Note: the PDK is modified. The flow below ran on IHP SG13G2 with a modified .lib file, in which the cells' delays, pin capacitances and power were randomly rescaled. The results are therefore not those of the original IHP SG13G2. The other PDK files (.lef, .gds, wire RC) are unchanged.

File: config.mk
export PLATFORM = ihp-sg13g2
export DESIGN_NAME = mult_latency_monitor
export DESIGN_NICKNAME = d
export VERILOG_FILES = /design/src/rtl/mult_pkg.sv /design/src/rtl/latency_capture.sv /design/src/rtl/mult_latency_monitor.sv
export SDC_FILE = /design/constraint.sdc
export NUM_CORES = 1
export LEC_CHECK = 0
export BUFFER_PORTS_ARGS = -buffer_cell sg13g2_buf_4
export CORE_AREA = 20 20 83 86
export CTS_BUF_LIST = sg13g2_buf_8
export CTS_CLUSTER_SIZE = 6
export DETAILED_ROUTE_END_ITERATION = 16
export DIE_AREA = 0 0 103 106
export GPL_TIMING_DRIVEN = 0
export LIB_FILES = /design/modified/sg13g2_stdcell_typ_1p20V_25C.lib
export PLACE_DENSITY_LB_ADDON = 0.05
export SYNTH_ARGS = -nofsm -noshare
export SYNTH_HDL_FRONTEND = slang
export SYNTH_HIERARCHICAL = 1
export SYNTH_SLANG_ARGS = --single-unit
File: constraint.sdc
create_clock -name clk -period 3.35 [get_ports clk]
set_clock_uncertainty 0.1 [all_clocks]
set_input_delay 0.335 -clock clk [delete_from_list [all_inputs] [get_ports clk]]
set_output_delay 0.335 -clock clk [all_outputs]
set_load 0.01 [all_outputs]
File: src/rtl/mult_pkg.sv
// mult_pkg: shared FSM encodings and default timeout rule for multiplier monitoring
package mult_pkg;
    typedef enum logic [2:0] {IDLE, RUN, WAIT_A, WAIT_B, DONE, TOUT} state_t;
    function automatic int defaultMaxCycles(input int width);
        return 2 * width + 4;
    endfunction
endpackage

File: src/rtl/latency_capture.sv
// latency_capture: first-done detect and latency register for one channel
module latency_capture #(
    parameter int CNT_W = 4
) (
    input  logic             clk,
    input  logic             rst,
    input  logic             clear,
    input  logic             sample,
    input  logic             done,
    input  logic             fill,
    input  logic [CNT_W-1:0] cnt,
    output logic             hit,
    output logic             got,
    output logic [CNT_W-1:0] lat
);
    assign hit = sample && done && !got;
    // capture the first sampled done; a channel still missing at timeout reads all-ones
    always_ff @(posedge clk or posedge rst) begin
        if (rst) begin
            lat <= '0;
            got <= 1'b0;
        end else if (clear) begin
            lat <= '0;
            got <= 1'b0;
        end else if (hit) begin
            lat <= cnt;
            got <= 1'b1;
        end else if (fill && !got) begin
            lat <= '1;
        end
    end
endmodule

File: src/rtl/mult_latency_monitor.sv
// mult_latency_monitor: compares latency and result of two multipliers sharing one start
module mult_latency_monitor
    import mult_pkg::*;
#(
    parameter int WIDTH = 4,
    parameter int MAX_CYCLES = defaultMaxCycles(WIDTH),
    localparam int CNT_W = $clog2(MAX_CYCLES + 1)
) (
    input  logic               clk,
    input  logic               rst,
    input  logic               start,
    input  logic               doneA,
    input  logic               doneB,
    input  logic [2*WIDTH-1:0] productA,
    input  logic [2*WIDTH-1:0] productB,
    output logic               busy,
    output logic [CNT_W-1:0]   latA,
    output logic [CNT_W-1:0]   latB,
    output logic               timingLeak,
    output logic               timingLeakDone,
    output logic               mismatch,
    output logic               timeout
);
    localparam logic [CNT_W-1:0] CNT_MAX = CNT_W'(MAX_CYCLES);
    state_t state, stateNext;
    logic active, startOk, hitA, hitB, gotA, gotB, haveA, haveB, fill, finish;
    logic [CNT_W-1:0] cnt, cntNext;
    assign active = state inside {RUN, WAIT_A, WAIT_B};
    assign startOk = start && !active;
    assign cntNext = (cnt == CNT_MAX) ? cnt : cnt + 1'b1;
    assign haveA = gotA || hitA;
    assign haveB = gotB || hitB;
    assign fill = active && stateNext == TOUT;
    assign finish = stateNext inside {DONE, TOUT};
    latency_capture #(.CNT_W(CNT_W)) capA (
        .clk(clk), .rst(rst), .clear(startOk), .sample(active), .done(doneA),
        .fill(fill), .cnt(cntNext), .hit(hitA), .got(gotA), .lat(latA)
    );
    latency_capture #(.CNT_W(CNT_W)) capB (
        .clk(clk), .rst(rst), .clear(startOk), .sample(active), .done(doneB),
        .fill(fill), .cnt(cntNext), .hit(hitB), .got(gotB), .lat(latB)
    );
    // state register
    always_ff @(posedge clk or posedge rst) begin
        if (rst) state <= IDLE;
        else state <= stateNext;
    end
    // a completing done outranks the timeout landing in the same cycle
    always_comb begin
        stateNext = state;
        if (startOk) stateNext = RUN;
        else if (active)
            stateNext = (haveA && haveB) ? DONE :
                        (cntNext == CNT_MAX) ? TOUT :
                        haveA ? WAIT_B : haveB ? WAIT_A : RUN;
    end
    // counter and result flags, all registered and held after finishing
    always_ff @(posedge clk or posedge rst) begin
        if (rst) begin
            cnt <= '0;
            busy <= 1'b0;
            timingLeak <= 1'b0;
            timingLeakDone <= 1'b0;
            mismatch <= 1'b0;
            timeout <= 1'b0;
        end else if (startOk) begin
            cnt <= '0;
            busy <= 1'b1;
            timingLeak <= 1'b0;
            timingLeakDone <= 1'b0;
            mismatch <= 1'b0;
            timeout <= 1'b0;
        end else if (active) begin
            cnt <= cntNext;
            busy <= !finish;
            timingLeak <= timingLeak || (haveA != haveB);
            timingLeakDone <= finish;
            mismatch <= stateNext == DONE && productA != productB;
            timeout <= stateNext == TOUT;
        end
    end
endmodule

File: ihp-sg13g2_excerpts/config.mk
# Excerpt of ihp-sg13g2/config.mk
# The design's config.mk overrides what is set with ?=.
export DONT_USE_CELLS += \
sg13g2_lgcp_1 \
sg13g2_sighold \
sg13g2_slgcp_1 \
sg13g2_dfrbp_2
export MIN_ROUTING_LAYER    ?= Metal2
export MAX_ROUTING_LAYER    ?= Metal5
File: ihp-sg13g2_excerpts/tech.lef
# Excerpt of ihp-sg13g2/lef/sg13g2_tech.lef
LAYER Metal2
  TYPE ROUTING ;
  DIRECTION VERTICAL ;
  PITCH 0.48 ;
  WIDTH 0.20 ;
END Metal2
LAYER Metal3
  TYPE ROUTING ;
  DIRECTION HORIZONTAL ;
  PITCH 0.42 ;
  WIDTH 0.20 ;
END Metal3
LAYER Metal4
  TYPE ROUTING ;
  DIRECTION VERTICAL ;
  PITCH 0.48 ;
  WIDTH 0.20 ;
END Metal4
LAYER Metal5
  TYPE ROUTING ;
  DIRECTION HORIZONTAL ;
  PITCH 0.42 ;
  WIDTH 0.20 ;
END Metal5
# Excerpt of ihp-sg13g2/lef/sg13g2_stdcell.lef
SITE CoreSite
  CLASS CORE ;
  SIZE 0.48 BY 3.78 ;
END CoreSite
File: ihp-sg13g2_excerpts/setRC.tcl
# Excerpt of ihp-sg13g2/setRC.tcl
# kohm/um and pF/um, for estimates until the routed wires are extracted.
set_layer_rc -layer Metal2 -resistance 2.53519E-03 -capacitance 1.69121E-04
set_layer_rc -layer Metal3 -resistance 1.54329E-03 -capacitance 1.82832E-04
set_layer_rc -layer Metal4 -resistance 6.31424E-04 -capacitance 1.66454E-04
set_layer_rc -layer Metal5 -resistance 6.84051E-04 -capacitance 8.57431E-05
set_wire_rc -signal -resistance 2.07259E-03 -capacitance 1.73072E-04
set_wire_rc -clock -resistance 2.48603E-03 -capacitance 1.44812E-04
File: ihp-sg13g2_excerpts/modified/cells.lib
/* modified .lib: these are not the original PDK's values */
/* An excerpt, not the whole library; the values are the modified ones that the flow read. Cells:
   for some kinds of gate, the type with the most instances after synthesis of run 1. Some cells of
   the worst setup path after synthesis of run 1 are included. Some of that path's arcs have their
   delay table, with only the index points near the path's slews and loads. Where several tables fit
   an arc's edges, the slowest sets its delay; tables that set no delay on this path are left out.
   The other tables are samples, cut to their first index points. Other cells, attributes and tables
   are omitted. */
/* /design/modified/sg13g2_stdcell_typ_1p20V_25C.lib (modified) */
library (sg13g2_stdcell_typ_1p20V_25C) {
  delay_model : table_lookup;
  capacitive_load_unit (1,pf);
  leakage_power_unit : "1pW";
  time_unit : "1ns";
  voltage_unit : "1V";
  nom_voltage : 1.2;
  power_lut_template (POWER_7x7ds1) {
    variable_1 : input_transition_time;
    variable_2 : total_output_net_capacitance;
  }
  lu_table_template (TIMING_DELAY_7x7ds1) {
    variable_1 : input_net_transition;
    variable_2 : total_output_net_capacitance;
  }
  power_lut_template (passive_POWER_7x1ds1) {
    variable_1 : input_transition_time;
  }
  cell (sg13g2_a21oi_1) {
    area : 9.072;
    cell_leakage_power : 163.702;
    pin (Y) {
      direction : "output";
      function : "!((A1*A2)+B1)";
      timing () {
        related_pin : "A2";
        timing_sense : negative_unate;
        timing_type : combinational;
        cell_rise (TIMING_DELAY_7x7ds1) {
          index_1 ("0.0186, 0.0966");
          index_2 ("0.001, 0.0234");
          values ( \
            "0.073627, 0.249844", \
            "0.111387, 0.294314" \
          );
        }
      }
      internal_power () {
        related_pin : "B1";
        rise_power (POWER_7x7ds1) {
          index_1 ("0.0186, 0.0966");
          index_2 ("0.001, 0.0234, 0.039");
          values ( \
            "0.00257959, 0.00309428, 0.0030468", \
            "0.00251122, 0.00280801, 0.00286326" \
          );
        }
      }
    }
    pin (A1) {
      direction : "input";
      capacitance : 0.00274267;
      rise_capacitance : 0.00271719;
      fall_capacitance : 0.00276815;
    }
    pin (A2) {
      direction : "input";
      capacitance : 0.00277504;
      rise_capacitance : 0.0028172;
      fall_capacitance : 0.00273288;
    }
    pin (B1) {
      direction : "input";
      capacitance : 0.00261924;
      rise_capacitance : 0.00268341;
      fall_capacitance : 0.00255509;
    }
  }
  cell (sg13g2_and2_1) {
    area : 9.072;
    cell_leakage_power : 127.977;
    pin (X) {
      direction : "output";
      function : "(A*B)";
    }
    pin (A) {
      direction : "input";
      capacitance : 0.0022883;
      rise_capacitance : 0.00228993;
      fall_capacitance : 0.00228667;
    }
    pin (B) {
      direction : "input";
      capacitance : 0.00228251;
      rise_capacitance : 0.00233055;
      fall_capacitance : 0.00223447;
    }
  }
  cell (sg13g2_and3_1) {
    area : 12.7008;
    pin (X) {
      direction : "output";
      function : "(A*B*C)";
      timing () {
        related_pin : "C";
        timing_sense : positive_unate;
        timing_type : combinational;
        cell_rise (TIMING_DELAY_7x7ds1) {
          index_1 ("0.0966, 0.174, 0.3294");
          index_2 ("0.001, 0.0234, 0.039");
          values ( \
            "0.15576, 0.245453, 0.297382", \
            "0.180279, 0.271693, 0.323919", \
            "0.217686, 0.312626, 0.364852" \
          );
        }
      }
    }
    pin (A) {
      direction : "input";
      capacitance : 0.00228215;
      rise_capacitance : 0.00227574;
      fall_capacitance : 0.00228855;
    }
    pin (B) {
      direction : "input";
      capacitance : 0.00226297;
      rise_capacitance : 0.00230088;
      fall_capacitance : 0.00222506;
    }
    pin (C) {
      direction : "input";
      capacitance : 0.00227023;
      rise_capacitance : 0.00231895;
      fall_capacitance : 0.00222151;
    }
  }
  cell (sg13g2_buf_4) {
    area : 14.5152;
    cell_leakage_power : 607.237;
    pin (X) {
      direction : "output";
      function : "A";
      timing () {
        related_pin : "A";
        timing_sense : positive_unate;
        timing_type : combinational;
        cell_rise (TIMING_DELAY_7x7ds1) {
          index_1 ("0.0186, 0.0966");
          index_2 ("0.001, 0.0936");
          values ( \
            "0.0765317, 0.15819", \
            "0.121567, 0.204502" \
          );
        }
      }
    }
    pin (A) {
      direction : "input";
      capacitance : 0.00325789;
      rise_capacitance : 0.0033961;
      fall_capacitance : 0.0031197;
    }
  }
  cell (sg13g2_dfrbpq_1) {
    area : 48.9888;
    cell_leakage_power : 719.828;
    pin (Q) {
      direction : "output";
      function : "IQ";
      timing () {
        related_pin : "CLK";
        timing_sense : non_unate;
        timing_type : rising_edge;
        cell_fall (TIMING_DELAY_7x7ds1) {
          index_1 ("0.0186, 0.0966, 0.174");
          index_2 ("0.001, 0.0234");
          values ( \
            "0.209828, 0.2844", \
            "0.260976, 0.33572", \
            "0.295361, 0.370066" \
          );
        }
      }
    }
    pin (CLK) {
      direction : "input";
      capacitance : 0.0025758;
      rise_capacitance : 0.0027615;
      fall_capacitance : 0.00235916;
      internal_power () {
        rise_power (passive_POWER_7x1ds1) {
          index_1 ("0.0186, 0.0966, 0.174");
          values ( \
            "0.0167911, 0.016204, 0.0162441" \
          );
        }
      }
    }
    pin (D) {
      direction : "input";
      capacitance : 0.00132025;
      rise_capacitance : 0.00131086;
      fall_capacitance : 0.00132964;
    }
    pin (RESET_B) {
      direction : "input";
      capacitance : 0.00473059;
      rise_capacitance : 0.00473983;
      fall_capacitance : 0.00472289;
    }
    ff (IQ,IQN) {
      clear : "RESET_B'";
      clocked_on : "CLK";
      next_state : "D";
    }
  }
  cell (sg13g2_inv_1) {
    area : 5.4432;
    cell_leakage_power : 55.4428;
    pin (Y) {
      direction : "output";
      function : "!(A)";
      timing () {
        related_pin : "A";
        timing_sense : negative_unate;
        timing_type : combinational;
        cell_fall (TIMING_DELAY_7x7ds1) {
          index_1 ("0.0186, 0.0966, 0.174");
          index_2 ("0.001, 0.0234, 0.039");
          values ( \
            "0.0188896, 0.0685408, 0.101278", \
            "0.0377, 0.111957, 0.147708", \
            "0.0478865, 0.1443, 0.186363" \
          );
        }
      }
    }
    pin (A) {
      direction : "input";
      capacitance : 0.00260938;
      rise_capacitance : 0.00265647;
      fall_capacitance : 0.0025623;
    }
  }
  cell (sg13g2_mux2_1) {
    area : 18.144;
    cell_leakage_power : 433.557;
    pin (X) {
      direction : "output";
      function : "(!S*A0)+(S*A1)";
      timing () {
        related_pin : "A0";
        timing_sense : positive_unate;
        timing_type : combinational;
        cell_rise (TIMING_DELAY_7x7ds1) {
          index_1 ("0.0186, 0.0966, 0.174");
          index_2 ("0.001, 0.0234");
          values ( \
            "0.0754296, 0.142855", \
            "0.109336, 0.177079", \
            "0.13241, 0.201005" \
          );
        }
      }
    }
    pin (A0) {
      direction : "input";
      capacitance : 0.00225225;
      rise_capacitance : 0.00228664;
      fall_capacitance : 0.00221784;
    }
    pin (A1) {
      direction : "input";
      capacitance : 0.00233653;
      rise_capacitance : 0.00237079;
      fall_capacitance : 0.00230228;
    }
    pin (S) {
      direction : "input";
      capacitance : 0.00409075;
      rise_capacitance : 0.00412824;
      fall_capacitance : 0.00405326;
    }
  }
  cell (sg13g2_nand3b_1) {
    area : 12.7008;
    cell_leakage_power : 141.25;
    pin (Y) {
      direction : "output";
      function : "!(!A_N*B*C)";
      timing () {
        related_pin : "C";
        timing_sense : negative_unate;
        timing_type : combinational;
        cell_rise (TIMING_DELAY_7x7ds1) {
          index_1 ("0.0186, 0.0966, 0.174");
          index_2 ("0.001, 0.0234");
          values ( \
            "0.0501003, 0.152833", \
            "0.0987818, 0.222357", \
            "0.126958, 0.279007" \
          );
        }
      }
    }
    pin (A_N) {
      direction : "input";
      capacitance : 0.00164469;
      rise_capacitance : 0.00166686;
      fall_capacitance : 0.00162252;
    }
    pin (B) {
      direction : "input";
      capacitance : 0.00220009;
      rise_capacitance : 0.0022783;
      fall_capacitance : 0.00212186;
    }
    pin (C) {
      direction : "input";
      capacitance : 0.00221248;
      rise_capacitance : 0.00230225;
      fall_capacitance : 0.00212271;
    }
  }
  cell (sg13g2_nor2b_1) {
    area : 9.072;
    cell_leakage_power : 186.269;
    pin (Y) {
      direction : "output";
      function : "!(A+!B_N)";
      timing () {
        related_pin : "B_N";
        timing_sense : positive_unate;
        timing_type : combinational;
        cell_fall (TIMING_DELAY_7x7ds1) {
          index_1 ("0.0186, 0.0966, 0.174");
          index_2 ("0.001, 0.0234, 0.039");
          values ( \
            "0.0542144, 0.103885, 0.136082", \
            "0.0849379, 0.135695, 0.167963", \
            "0.10401, 0.15567, 0.187998" \
          );
        }
      }
    }
    pin (A) {
      direction : "input";
      capacitance : 0.00230955;
      rise_capacitance : 0.00236793;
      fall_capacitance : 0.00225117;
    }
    pin (B_N) {
      direction : "input";
      capacitance : 0.00179008;
      rise_capacitance : 0.00181394;
      fall_capacitance : 0.00176623;
    }
  }
  cell (sg13g2_o21ai_1) {
    area : 9.072;
    cell_leakage_power : 191.226;
    pin (Y) {
      direction : "output";
      function : "!((A1+A2)*B1)";
      timing () {
        related_pin : "B1";
        timing_sense : negative_unate;
        timing_type : combinational;
        when : "(!A1 * A2)";
        cell_rise (TIMING_DELAY_7x7ds1) {
          index_1 ("0.0186, 0.0966");
          index_2 ("0.001, 0.0234");
          values ( \
            "0.0403654, 0.159949", \
            "0.0769877, 0.226774" \
          );
        }
      }
    }
    pin (A1) {
      direction : "input";
      capacitance : 0.0034727;
      rise_capacitance : 0.00356811;
      fall_capacitance : 0.00337729;
    }
    pin (A2) {
      direction : "input";
      capacitance : 0.00344082;
      rise_capacitance : 0.00363337;
      fall_capacitance : 0.00324827;
    }
    pin (B1) {
      direction : "input";
      capacitance : 0.00330592;
      rise_capacitance : 0.00339861;
      fall_capacitance : 0.00321323;
    }
  }
  cell (sg13g2_or2_1) {
    area : 9.072;
    cell_leakage_power : 190.726;
    pin (X) {
      direction : "output";
      function : "(A+B)";
      timing () {
        related_pin : "B";
        timing_sense : positive_unate;
        timing_type : combinational;
        cell_fall (TIMING_DELAY_7x7ds1) {
          index_1 ("0.0186, 0.0966, 0.174");
          index_2 ("0.001, 0.0234");
          values ( \
            "0.0920374, 0.161351", \
            "0.126235, 0.196474", \
            "0.15049, 0.22235" \
          );
        }
      }
    }
    pin (A) {
      direction : "input";
      capacitance : 0.00239469;
      rise_capacitance : 0.00238552;
      fall_capacitance : 0.00240384;
    }
    pin (B) {
      direction : "input";
      capacitance : 0.00222821;
      rise_capacitance : 0.00227849;
      fall_capacitance : 0.00217791;
    }
  }
  cell (sg13g2_xnor2_1) {
    area : 14.5152;
    cell_leakage_power : 313.575;
    pin (Y) {
      direction : "output";
      function : "!(A^B)";
      timing () {
        related_pin : "A";
        timing_sense : non_unate;
        timing_type : combinational;
        cell_rise (TIMING_DELAY_7x7ds1) {
          index_1 ("0.0186, 0.0966");
          index_2 ("0.001, 0.0234");
          values ( \
            "0.0679951, 0.233019", \
            "0.102422, 0.273229" \
          );
        }
      }
      internal_power () {
        related_pin : "B";
        rise_power (POWER_7x7ds1) {
          index_1 ("0.0186, 0.0966");
          index_2 ("0.001, 0.0234");
          values ( \
            "0.0120115, 0.0119616", \
            "0.0115024, 0.0117404" \
          );
        }
      }
    }
    pin (A) {
      direction : "input";
      capacitance : 0.00567801;
      rise_capacitance : 0.00571153;
      fall_capacitance : 0.00564449;
    }
    pin (B) {
      direction : "input";
      capacitance : 0.00513919;
      rise_capacitance : 0.00516071;
      fall_capacitance : 0.00511768;
    }
  }
}
The following results are with the modified .lib, not the original.
# [Word-level counts from Yosys, hierarchy flattened]
# Cells that the tools add are included.
# Widths: inputs -> output; s select.
[totals] reg_bits=22 input_bits=21 word_cells=74
[classes] add_sub_neg=1 n_eq_ne=9 muxes=29 reduce_logical=24
[op_table] cell="$mux 4" n=9
[op_table] cell="$mux 1" n=14
[op_table] cell="$mux 3" n=4
[op_table] cell="$logic_and 1x1->1" n=10
[op_table] cell="$reduce_bool 3->1" n=3
[op_table] cell="$eq 4x4->1 const B" n=2
[op_table] cell="$ne 8x8->1" n=1
[op_table] cell="$reduce_bool 2->1" n=4
[op_table] cell="$eq 3x2->1 const B" n=2
[op_table] cell="$eq 3x3->1 const B" n=2
[op_table] cell="$add 4x1->4 const B" n=1
[op_table] cell="$logic_not 1->1" n=4
[op_table] cell="$mux 2" n=2
[op_table] cell="$eq 3x1->1 const B" n=1
[op_table] cell="$logic_or 1x1->1" n=3
[op_table] cell="$ne 1x1->1" n=1

# [Longest topological paths before layout]
# Gate-level depths: netlist of run 1.
[depth] ltp_word=17 mapped_depth=12

# [Hierarchy]
# The synthesis of run 1 kept the hierarchy.
[modules_own_cells] mod="mult_latency_monitor" instances=1 cells_each=76 area_per_inst_um2=1250.1
[modules_own_cells] mod="latency_capture" instances=2 cells_each=25 area_per_inst_um2=422.8

# [Worst setup path before layout of run 1]
# OpenSTA, ideal clock, no wires.
[synth_path] path_type="reg2reg" startpoint="register state[1]" endpoint="register capA.lat[3]" setup_ns=0.177 arrival_time_ns=1.417 setup_slack_ns=1.655 path_stages_with_launch=12 path_buffers=1 period_less_slack_ns=1.695 path_cell_list="dfrbpq_1 -> o21ai_1 -> inv_1 -> nand3b_1 -> buf_4 -> inv_1 -> or2_1 -> o21ai_1 -> and3_1 -> nand2b_1 -> nor2b_1 -> a21oi_1"
[synth_via] word_cells_on_any_way=25
[synth_rtl] element="from (decl)" line_no="mult_latency_monitor.sv:25" rtl="state_t state, stateNext;"
[synth_rtl] element="from (signal assigned)" line_no="mult_latency_monitor.sv:46" rtl="else state <= stateNext;"
[synth_rtl] element="$eq 3x1->1 or $eq 3x2->1 (tied branches)" line_no="mult_latency_monitor.sv:28" rtl="assign active = state inside {RUN, WAIT_A, WAIT_B};"
[synth_rtl] element="$reduce_bool 3->1 *" line_no="mult_latency_monitor.sv:28"
[synth_rtl] element="via active" line_no="mult_latency_monitor.sv:26" rtl="logic active, startOk, hitA, hitB, gotA, gotB, haveA, haveB, fill, finish;"
[synth_rtl] element="$logic_and 1x1->1 * (2 in series)" line_no="latency_capture.sv:16" rtl="assign hit = sample && done && !got;"
[synth_rtl] element="via hitA" line_no="mult_latency_monitor.sv:26"
[synth_rtl] element="$logic_or 1x1->1 *" line_no="mult_latency_monitor.sv:31" rtl="assign haveA = gotA || hitA;"
[synth_rtl] element="$mux 2" line_no="mult_latency_monitor.sv:55" rtl="haveA ? WAIT_B : haveB ? WAIT_A : RUN;"
[synth_rtl] element="$mux 3" line_no="mult_latency_monitor.sv:54" rtl="(cntNext == CNT_MAX) ? TOUT :"
[synth_rtl] element="$mux 3 *" line_no="mult_latency_monitor.sv:53" rtl="stateNext = (haveA && haveB) ? DONE :"
[synth_rtl] element="$mux 3 *" line_no="mult_latency_monitor.sv:52" rtl="else if (active)"
[synth_rtl] element="$mux 3 *" line_no="mult_latency_monitor.sv:51" rtl="if (startOk) stateNext = RUN;"
[synth_rtl] element="$eq 3x3->1 *" line_no="mult_latency_monitor.sv:33" rtl="assign fill = active && stateNext == TOUT;"
[synth_rtl] element="$logic_and 1x1->1 *" line_no="mult_latency_monitor.sv:33"
[synth_rtl] element="via fill" line_no="mult_latency_monitor.sv:26"
[synth_rtl] element="$logic_and 1x1->1 *" line_no="latency_capture.sv:28" rtl="end else if (fill && !got) begin"
[synth_rtl] element="$reduce_bool 3->1 (no source line) *"
[synth_rtl] element="to (signal assigned)" line_no="latency_capture.sv:26" rtl="lat <= cnt;"
[synth_rtl] element="to (decl)" line_no="latency_capture.sv:14" rtl="output logic [CNT_W-1:0] lat"
# Mark *: on every way through the listed nets, which the timed path passes. The rest lies on a longest branch.
# A chain may end at the register's enable or synchronous reset.

# [Worst setup path in the final report of run 1]
[layout_path] startpoint="register state[1]" endpoint="register capB.lat[3]"
[layout_via] word_cells_on_any_way=25
[layout_rtl] element="$eq 3x1->1 or $eq 3x2->1 (tied branches)" line_no="mult_latency_monitor.sv:28"
[layout_rtl] element="$reduce_bool 3->1 *" line_no="mult_latency_monitor.sv:28"
[layout_rtl] element="via active" line_no="mult_latency_monitor.sv:26"
[layout_rtl] element="$logic_and 1x1->1 * (2 in series)" line_no="latency_capture.sv:16"
[layout_rtl] element="via hitA" line_no="mult_latency_monitor.sv:26"
[layout_rtl] element="$logic_or 1x1->1 *" line_no="mult_latency_monitor.sv:31"
[layout_rtl] element="$mux 2" line_no="mult_latency_monitor.sv:55"
[layout_rtl] element="$mux 3" line_no="mult_latency_monitor.sv:54"
[layout_rtl] element="$mux 3 *" line_no="mult_latency_monitor.sv:53"
[layout_rtl] element="$mux 3 *" line_no="mult_latency_monitor.sv:52"
[layout_rtl] element="$mux 3 *" line_no="mult_latency_monitor.sv:51"
[layout_rtl] element="$eq 3x3->1 *" line_no="mult_latency_monitor.sv:33"
[layout_rtl] element="$logic_and 1x1->1 *" line_no="mult_latency_monitor.sv:33"
[layout_rtl] element="via fill" line_no="mult_latency_monitor.sv:26"
[layout_rtl] element="$logic_and 1x1->1 *" line_no="latency_capture.sv:28"
[layout_rtl] element="$reduce_bool 3->1 (no source line) *"
[layout_rtl] element="to (signal assigned)" line_no="latency_capture.sv:26"
[layout_rtl] element="to (decl)" line_no="latency_capture.sv:14"
# Marks and branches as above.

# [Use of the excerpt's cells after synthesis of run 1]
[synth_cell_usage] cell_type="dfrbpq_1" n=22 total_area_um2=1077.8
[synth_cell_usage] cell_type="a21oi_1" n=14 total_area_um2=127.0
[synth_cell_usage] cell_type="inv_1" n=14 total_area_um2=76.2
[synth_cell_usage] cell_type="nor2b_1" n=13 total_area_um2=117.9
[synth_cell_usage] cell_type="o21ai_1" n=13 total_area_um2=117.9
[synth_cell_usage] cell_type="xnor2_1" n=11 total_area_um2=159.7
[synth_cell_usage] cell_type="mux2_1" n=3 total_area_um2=54.4
[synth_cell_usage] cell_type="nand3b_1" n=3 total_area_um2=38.1
[synth_cell_usage] cell_type="and2_1" n=3 total_area_um2=27.2
[synth_cell_usage] cell_type="buf_4" n=2 total_area_um2=29.0
[synth_cell_usage] cell_type="and3_1" n=1 total_area_um2=12.7
[synth_cell_usage] cell_type="or2_1" n=1 total_area_um2=9.1
[synth_cell_usage] cell_type="other types (12)" n=26 total_area_um2=248.5
[synth_cell_usage] cell_type="total" n=126 total_area_um2=2095.6

# [Worst setup path after synthesis of run 1, arc by arc]
# OpenSTA, ideal clock, no wires.
[synth_path_start] path_type="reg2reg" launch_clk_at_ns=0.0000
[synth_path_arcs] cell_type="dfrbpq_1" pins="CLK to Q" edge_in_out="rise to fall" input_slew_ns=0.0000 output_load_pF=0.0055 cell_delay_ns=0.2126 t_out_ns=0.2126
[synth_path_arcs] cell_type="o21ai_1" pins="A1 to Y" edge_in_out="fall to rise" input_slew_ns=0.0373 output_load_pF=0.0050 cell_delay_ns=0.1568 t_out_ns=0.3694
[synth_path_arcs] cell_type="inv_1" pins="A to Y" edge_in_out="rise to fall" input_slew_ns=0.1357 output_load_pF=0.0163 cell_delay_ns=0.1011 t_out_ns=0.4705
[synth_path_arcs] cell_type="nand3b_1" pins="C to Y" edge_in_out="fall to rise" input_slew_ns=0.0733 output_load_pF=0.0034 cell_delay_ns=0.0968 t_out_ns=0.5673
[synth_path_arcs] cell_type="buf_4" pins="A to X" edge_in_out="rise to rise" input_slew_ns=0.0721 output_load_pF=0.0281 cell_delay_ns=0.1316 t_out_ns=0.6989
[synth_path_arcs] cell_type="inv_1" pins="A to Y" edge_in_out="rise to fall" input_slew_ns=0.0504 output_load_pF=0.0022 cell_delay_ns=0.0297 t_out_ns=0.7286
[synth_path_arcs] cell_type="or2_1" pins="B to X" edge_in_out="fall to fall" input_slew_ns=0.0188 output_load_pF=0.0122 cell_delay_ns=0.1269 t_out_ns=0.8554
[synth_path_arcs] cell_type="o21ai_1" pins="B1 to Y" edge_in_out="fall to rise" input_slew_ns=0.0585 output_load_pF=0.0046 cell_delay_ns=0.0811 t_out_ns=0.9366
[synth_path_arcs] cell_type="and3_1" pins="C to X" edge_in_out="rise to rise" input_slew_ns=0.1313 output_load_pF=0.0071 cell_delay_ns=0.1914 t_out_ns=1.1280
[synth_path_arcs] cell_type="nand2b_1" pins="B to Y" edge_in_out="rise to fall" input_slew_ns=0.0576 output_load_pF=0.0071 cell_delay_ns=0.1221 t_out_ns=1.2501
[synth_path_arcs] cell_type="nor2b_1" pins="B_N to Y" edge_in_out="fall to fall" input_slew_ns=0.0925 output_load_pF=0.0027 cell_delay_ns=0.0873 t_out_ns=1.3373
[synth_path_arcs] cell_type="a21oi_1" pins="A2 to Y" edge_in_out="fall to rise" input_slew_ns=0.0265 output_load_pF=0.0013 cell_delay_ns=0.0799 t_out_ns=1.4172
[synth_capture] arrival_time_ns=1.4172 required_time_ns=3.0727 setup_slack_ns=1.6555

The following results are with the modified .lib, not the original.
==> run metrics, run 1 <==
outcome=finished clean; Area Overhead vs Synth=30.74%; final worst-path cycle share=0.6478; Clock Latency Late Sink=0.15 ns; Final Power=1476 uW; synthesized area per cell=16.63 um^2; post-synthesis cell area=2096 um^2; share of cells above drive strength 1=0.2515; synthesized flop and latch total=22; Slowest-stage cell, CP=dfrbpq_1; register area share after synthesis=0.5143; postcts setup bufs=0; number of global-route vias before repair=1008; crit path launch type=flop; Mapped Cells=126; TNS Setup=0 ns; Metal3 Use GR=0.07999; hold_buf cts=0; io pins=34; drt total wl=3933 um; Die Y=106 um; RSZ-0062 raised after global routing=false; Critical path buffers and inverters=4; WL/cell=23.00 um; synthesized netlist net count=147; initial antenna violation count=0; die area=10920 um^2; TritonCTS clock tree=built; vias=949; global route hottest layer=Metal2; htree depth=2; post-route ant nets=0; crit end category=flop; CP Depth=12; CTS Buf Count=5; Clock Pin Slew Worst Setup and Hold Paths=0.03 ns; max-capacitance violation count=0; Pleak=0.1062 uW; slew margin rel.=0.8939; synth top area cells=dfrbpq_1, xnor2_1, a21oi_1, nor2b_1, o21ai_1; CTS sink cnt=22; # nets final=192; Finished Core Util=0.7260; Setup violations, final=0; GRT overflow=0; Die X=103 um; Simple-Gate Fraction of Synth Area=0.1818; crit path max fanout=8; largest area contributor in the netlist=dfrbpq_1; Hold Crit Depth=2; Final min period=2.170 ns; worst stage delay on the critical path=0.25 ns; max-fanout violation count=0; pwr dens=538.8 nW/um^2; VDD IR max=0.002744 V; worst setup path startpoint=state[1]; CTS resizes=0; min-delay worst type=reg2reg; family with the most delay on the worst path=simple AND/OR/NAND/NOR gates; post-synth top area share=0.5143; reg2reg start=state[1]; first-pass GRT wire length=6429 um; GR Util Metal4=0; diode count=0; starting density of the core=0.5553; CP cell instances=o21ai_1, inv_1, nand3b_1, buf_4, buf_1, inv_1, or2_1, o21ai_1, and3_1, nand2b_1, nor2b_1, a21oi_1; CTS root buf=buf_8; number of port buffers=33; Worst EP required=3.21 ns; post-synthesis cell type count=24; GR Util All Layers=0.05394; core area=3774 um^2; Initial DRT Pass Iterations=4; # rows=16; Metal2 GRT Util=0.1457; max-slew violation count=0; largest family of logic cells by synthesized area=simple AND/OR/NAND/NOR gates; area fraction in compound gates after synthesis=0.1402; Crit Path Category=reg2reg; achievable frequency=460.8 MHz; yosys warns=5; Vias/cell=5.550; pin count of the biggest net entering global routing=9; Well Taps=0; Worst EP arrival=2.03 ns; CTS Buffer Depth=2; dpl hpwl=3314 um; Worst-Margin Slew=0.2661 ns; xor/xnor share of the synthesized area=0.08312; post-synthesis mux area share=0.02597; final hold viol count=0; hold_sp=timingLeak; DRC=0; initial DRC count=52; R2R cell count=12; routability cong.=0.5270
[worst register-to-register path: cells and delay by family, from the launching register on]
kind                   cells  stage delay [ns]
and+or+nand+nor            5             0.78
AOI/OAI and AO/OA          3             0.38
buffers and inverters      4             0.48
DFF                        1             0.25
[final timing paths]
check / end / slack [ns]
max in group asynchronous: mismatch / 2.46
min reg2reg: timingLeak / 0.29
min: timingLeak / 0.29
max reg2reg: capB/lat[3] / 1.18
max: capB/lat[3] / 1.18
min in group asynchronous: capA/lat[2] / 0.42
[power breakdown]
part / internal [uW] / switching, uW / total, uW
sequential: 769 / 43.2 / 812
clock: 167 / 62.8 / 230
combinational: 267 / 167 / 434
total: 1200 / 273 / 1480
[cells in the final DEF, fill, tap and decap left out]
cell type,instances
nor2_1,8
buf_2,1
nand3_1,1
nor3_1,1
buf_4,35
and3_1,1
xnor2_1,11
nand2_1,2
a21oi_1,14
mux2_1,3
dfrbpq_1,22
nand3b_1,3
nand2b_1,3
buf_1,5
inv_1,16
nor4_1,1
xor2_1,1
or2_1,1
a22oi_1,1
buf_8,5
nor2b_1,13
o21ai_1,13
and2_1,3
a21o_1,3
nand4_1,2
nor2b_2,2
[logic make-up (layout without fill, tap and decap cells)]
logic type / after synthesis / count (layout)
flops: 22 / 22
buf+inv: 17 / 62
compound gates: 31 / 31
xor+xnor: 12 / 12
simple gates: 41 / 41
mux: 3 / 3
[cell usage after synthesis]
library cell,n
xnor2_1,11
or2_1,1
buf_2,1
a22oi_1,1
nor3_1,1
nor2b_1,13
dfrbpq_1,22
nand3_1,1
xor2_1,1
inv_1,14
nor2_1,8
nor4_1,1
buf_4,2
nand2b_1,3
mux2_1,3
and2_1,3
nand2_1,2
a21oi_1,14
o21ai_1,13
nor2b_2,2
a21o_1,3
nand4_1,2
and3_1,1
nand3b_1,3
[final cells by class]
type / instances / area (um^2)
Inverter: 14 / 76.20
Fill cell: 185 / 1034
Sequential cell: 22 / 1078
Timing Repair Buffer: 38 / 515.3
Clock buffer: 5 / 117.9
Buffer: 3 / 38.10
Multi-Input combinational cell: 87 / 903.6
Clock inverter: 2 / 10.89
[per-stage QoR]
step,hold slack (ns),instance area (um^2),setup WS [ns],instances
final,0.2907,2740,1.180,171
after floorplan,0.2591,2096,1.655,126
after global placement,0.2720,2575,1.423,159
after global routing,0.3141,2740,0.9369,171
after CTS,0.2948,2740,1.177,171
after detailed placement,0.2815,2611,1.220,164
[registers in the layout (all words and copies together), names as in the netlist]
name	cells
mismatch	1
capB/got	1
busy	1
timeout	1
cnt	4
capA/got	1
timingLeak	1
state	3
capA/lat	4
timingLeakDone	1
capB/lat	4
[layer usage]
layer,vias to the layer above,routed length [um]
Metal1,519,-
Metal2,426,2272
Metal5,-,0
Metal4,0,9
Metal3,4,1651
Note: power is estimated with default switching activity, not from simulation.
==> run 2, diff against run 1 <==
Settings changed: CORE_AREA 20 20 83 86 to default, CORE_MARGIN from default to 20, CORE_UTILIZATION from default to 54, DIE_AREA 0 0 103 106 to default.
Clock period 3.35 ns to 2.3 ns, I/O delays scaled along.
The following results are with the modified .lib, not the original.
==> run 2 against run 1 <==
  * Via count increased by 6.1%
  * First-iteration DRC count decreased by 46%
  * Fmax increased by 9.1%
  * Sequential power increased by 45%
==> run metrics, run 2 (synthesized netlist as in run 1, its figures left out) <==
Slowest-stage cell, CP=dfrbpq_1; DRC=0; min-delay worst type=in2reg; switching share of power=0.1888; pwr dens=788.3 nW/um^2; Worst EP arrival=1.85 ns; initial DRC count=28; CTS Buffer Depth=2; Net Sw Power=407.8 uW; Final Hold Slack=0.2100 ns; worst stage delay on the critical path=0.24 ns; Worst EP required=2.16 ns; max-capacitance violation count=0; Vias/cell=5.889; routability cong.=0.5780; initial antenna violation count=0; biggest regs=capA/lat x4, capB/lat x4, cnt x4; most frequent cells in the layout=buf_4, dfrbpq_1, inv_1, a21oi_1; outcome=finished clean; VDD IR max=0.005630 V; placed cells=164; TritonCTS clock tree=built; crit path max fanout=7; CTS root buf=buf_8; hold_buf cts=0; die area=10460 um^2; core area=3511 um^2; postcts setup bufs=0; WL/cell=23.82 um; max-slew violation count=0; # nets final=192; Final Power=2160 uW; Clock Pin Slew Worst Setup and Hold Paths=0.03 ns; htree depth=2; crit path launch type=flop; Die Y=102.3 um; # rows=15; final hold viol count=0; vias=1007; commonest non-fill, non-tap cell in the layout=buf_4; dpl hpwl=3244 um; CTS resizes=0; TNS Setup=0 ns; CTS Buf Count=5; CP cell instances=o21ai_1, inv_1, nand3b_1, buf_4, inv_1, or2_1, o21ai_1, and3_1, nand2b_1, nor2b_1, a21oi_1; Int Pwr=1752 uW; GRT overflow=0; RSZ-0062 raised after global routing=false; CTS sink cnt=22; GR Util All Layers=0.05948; r2r setup slk=0.31 ns; Initial DRT Pass Iterations=4; Clock Power Share=0.155; Crit Path Category=reg2reg; share of cells above drive strength 1=0.2515; diode count=0; drt total wl=4074 um; Worst-Margin Slew=0.2501 ns; post-route ant nets=0; starting density of the core=0.5969; io pins=34; achievable frequency=502.8 MHz; Final min period=1.989 ns; sequential share of power=0.549; Finished Core Util=0.7804; fin cells=171; Clock Latency Late Sink=0.15 ns; crit end category=flop; final worst-path cycle share=0.8648; number of global-route vias before repair=1052; first-pass GRT wire length=6746 um; Pleak=0.09380 uW; Area Overhead vs Synth=30.74%; Well Taps=0; Die X=102.3 um; pin count of the biggest net entering global routing=9; combinational share of power=0.297; max-fanout violation count=0; number of port buffers=33; slew margin rel.=0.9003; Setup violations, final=0
run 2: cell counts in the layout (fill, tap and decap cells not counted):
No cell type changed its count.
run 2: layout make-up:
| type | count | area [um^2] |
|---|---|---|
| Inverter | 14 | 76.20 |
| Timing Repair Buffer | 38 | 515.3 |
| Clock inverter | 2 | 10.89 |
| Fill cell | 153 | 771.1 |
| Buffer | 3 | 38.10 |
| Clock buffer | 5 | 117.9 |
| Multi-Input combinational cell | 87 | 903.6 |
| Sequential cell | 22 | 1078 |
run 2: path summary, 6_finish.rpt:
path                       startpoint     endpoint  cells after the start
max                          state[1]  capA/lat[1]                     11
min                             doneB     capB/got                      3
max reg2reg                  state[1]  capA/lat[1]                     11
min reg2reg                      busy         busy                      2
max in group asynchronous         rst         busy                      3
min in group asynchronous         rst  capA/lat[3]                      2
run 2: stage by stage:
stage | area [um^2] | setup slack (ns)
6_report | 2740 | 0.3110
5_1_grt | 2740 | 0.06314
4_1_cts | 2740 | 0.3133
3_5_place_dp | 2611 | 0.3331
3_3_place_gp | 2575 | 0.3876
2_1_floorplan | 2096 | 0.6055
run 2: layer usage:
layer	track usage	wire length (um)	vias up
Metal3	0.09542	1898	36
Metal1	-	-	525
Metal2	0.1463	1955	446
Metal4	0.003220	220	0
Metal5	0	0	-
run 2: power groups by stage:
stage	clock [uW]	sequential (uW)	combinational (uW)
2_1_floorplan	0	1190	380
3_3_place_gp	0	1180	608
3_5_place_dp	0	1190	636
4_1_cts	338	1190	646
5_1_grt	350	1200	705
6_report	334	1180	641
run 2: worst max-delay path: cells and delay by family (launching register included):
| kind | cells | cell delay (ns) |
|---|---|---|
| AO/OA/AOI/OAI | 3 | 0.40 |
| AND/OR/NAND/NOR | 5 | 0.77 |
| buffers and inverters | 3 | 0.30 |
| flip-flops | 1 | 0.24 |
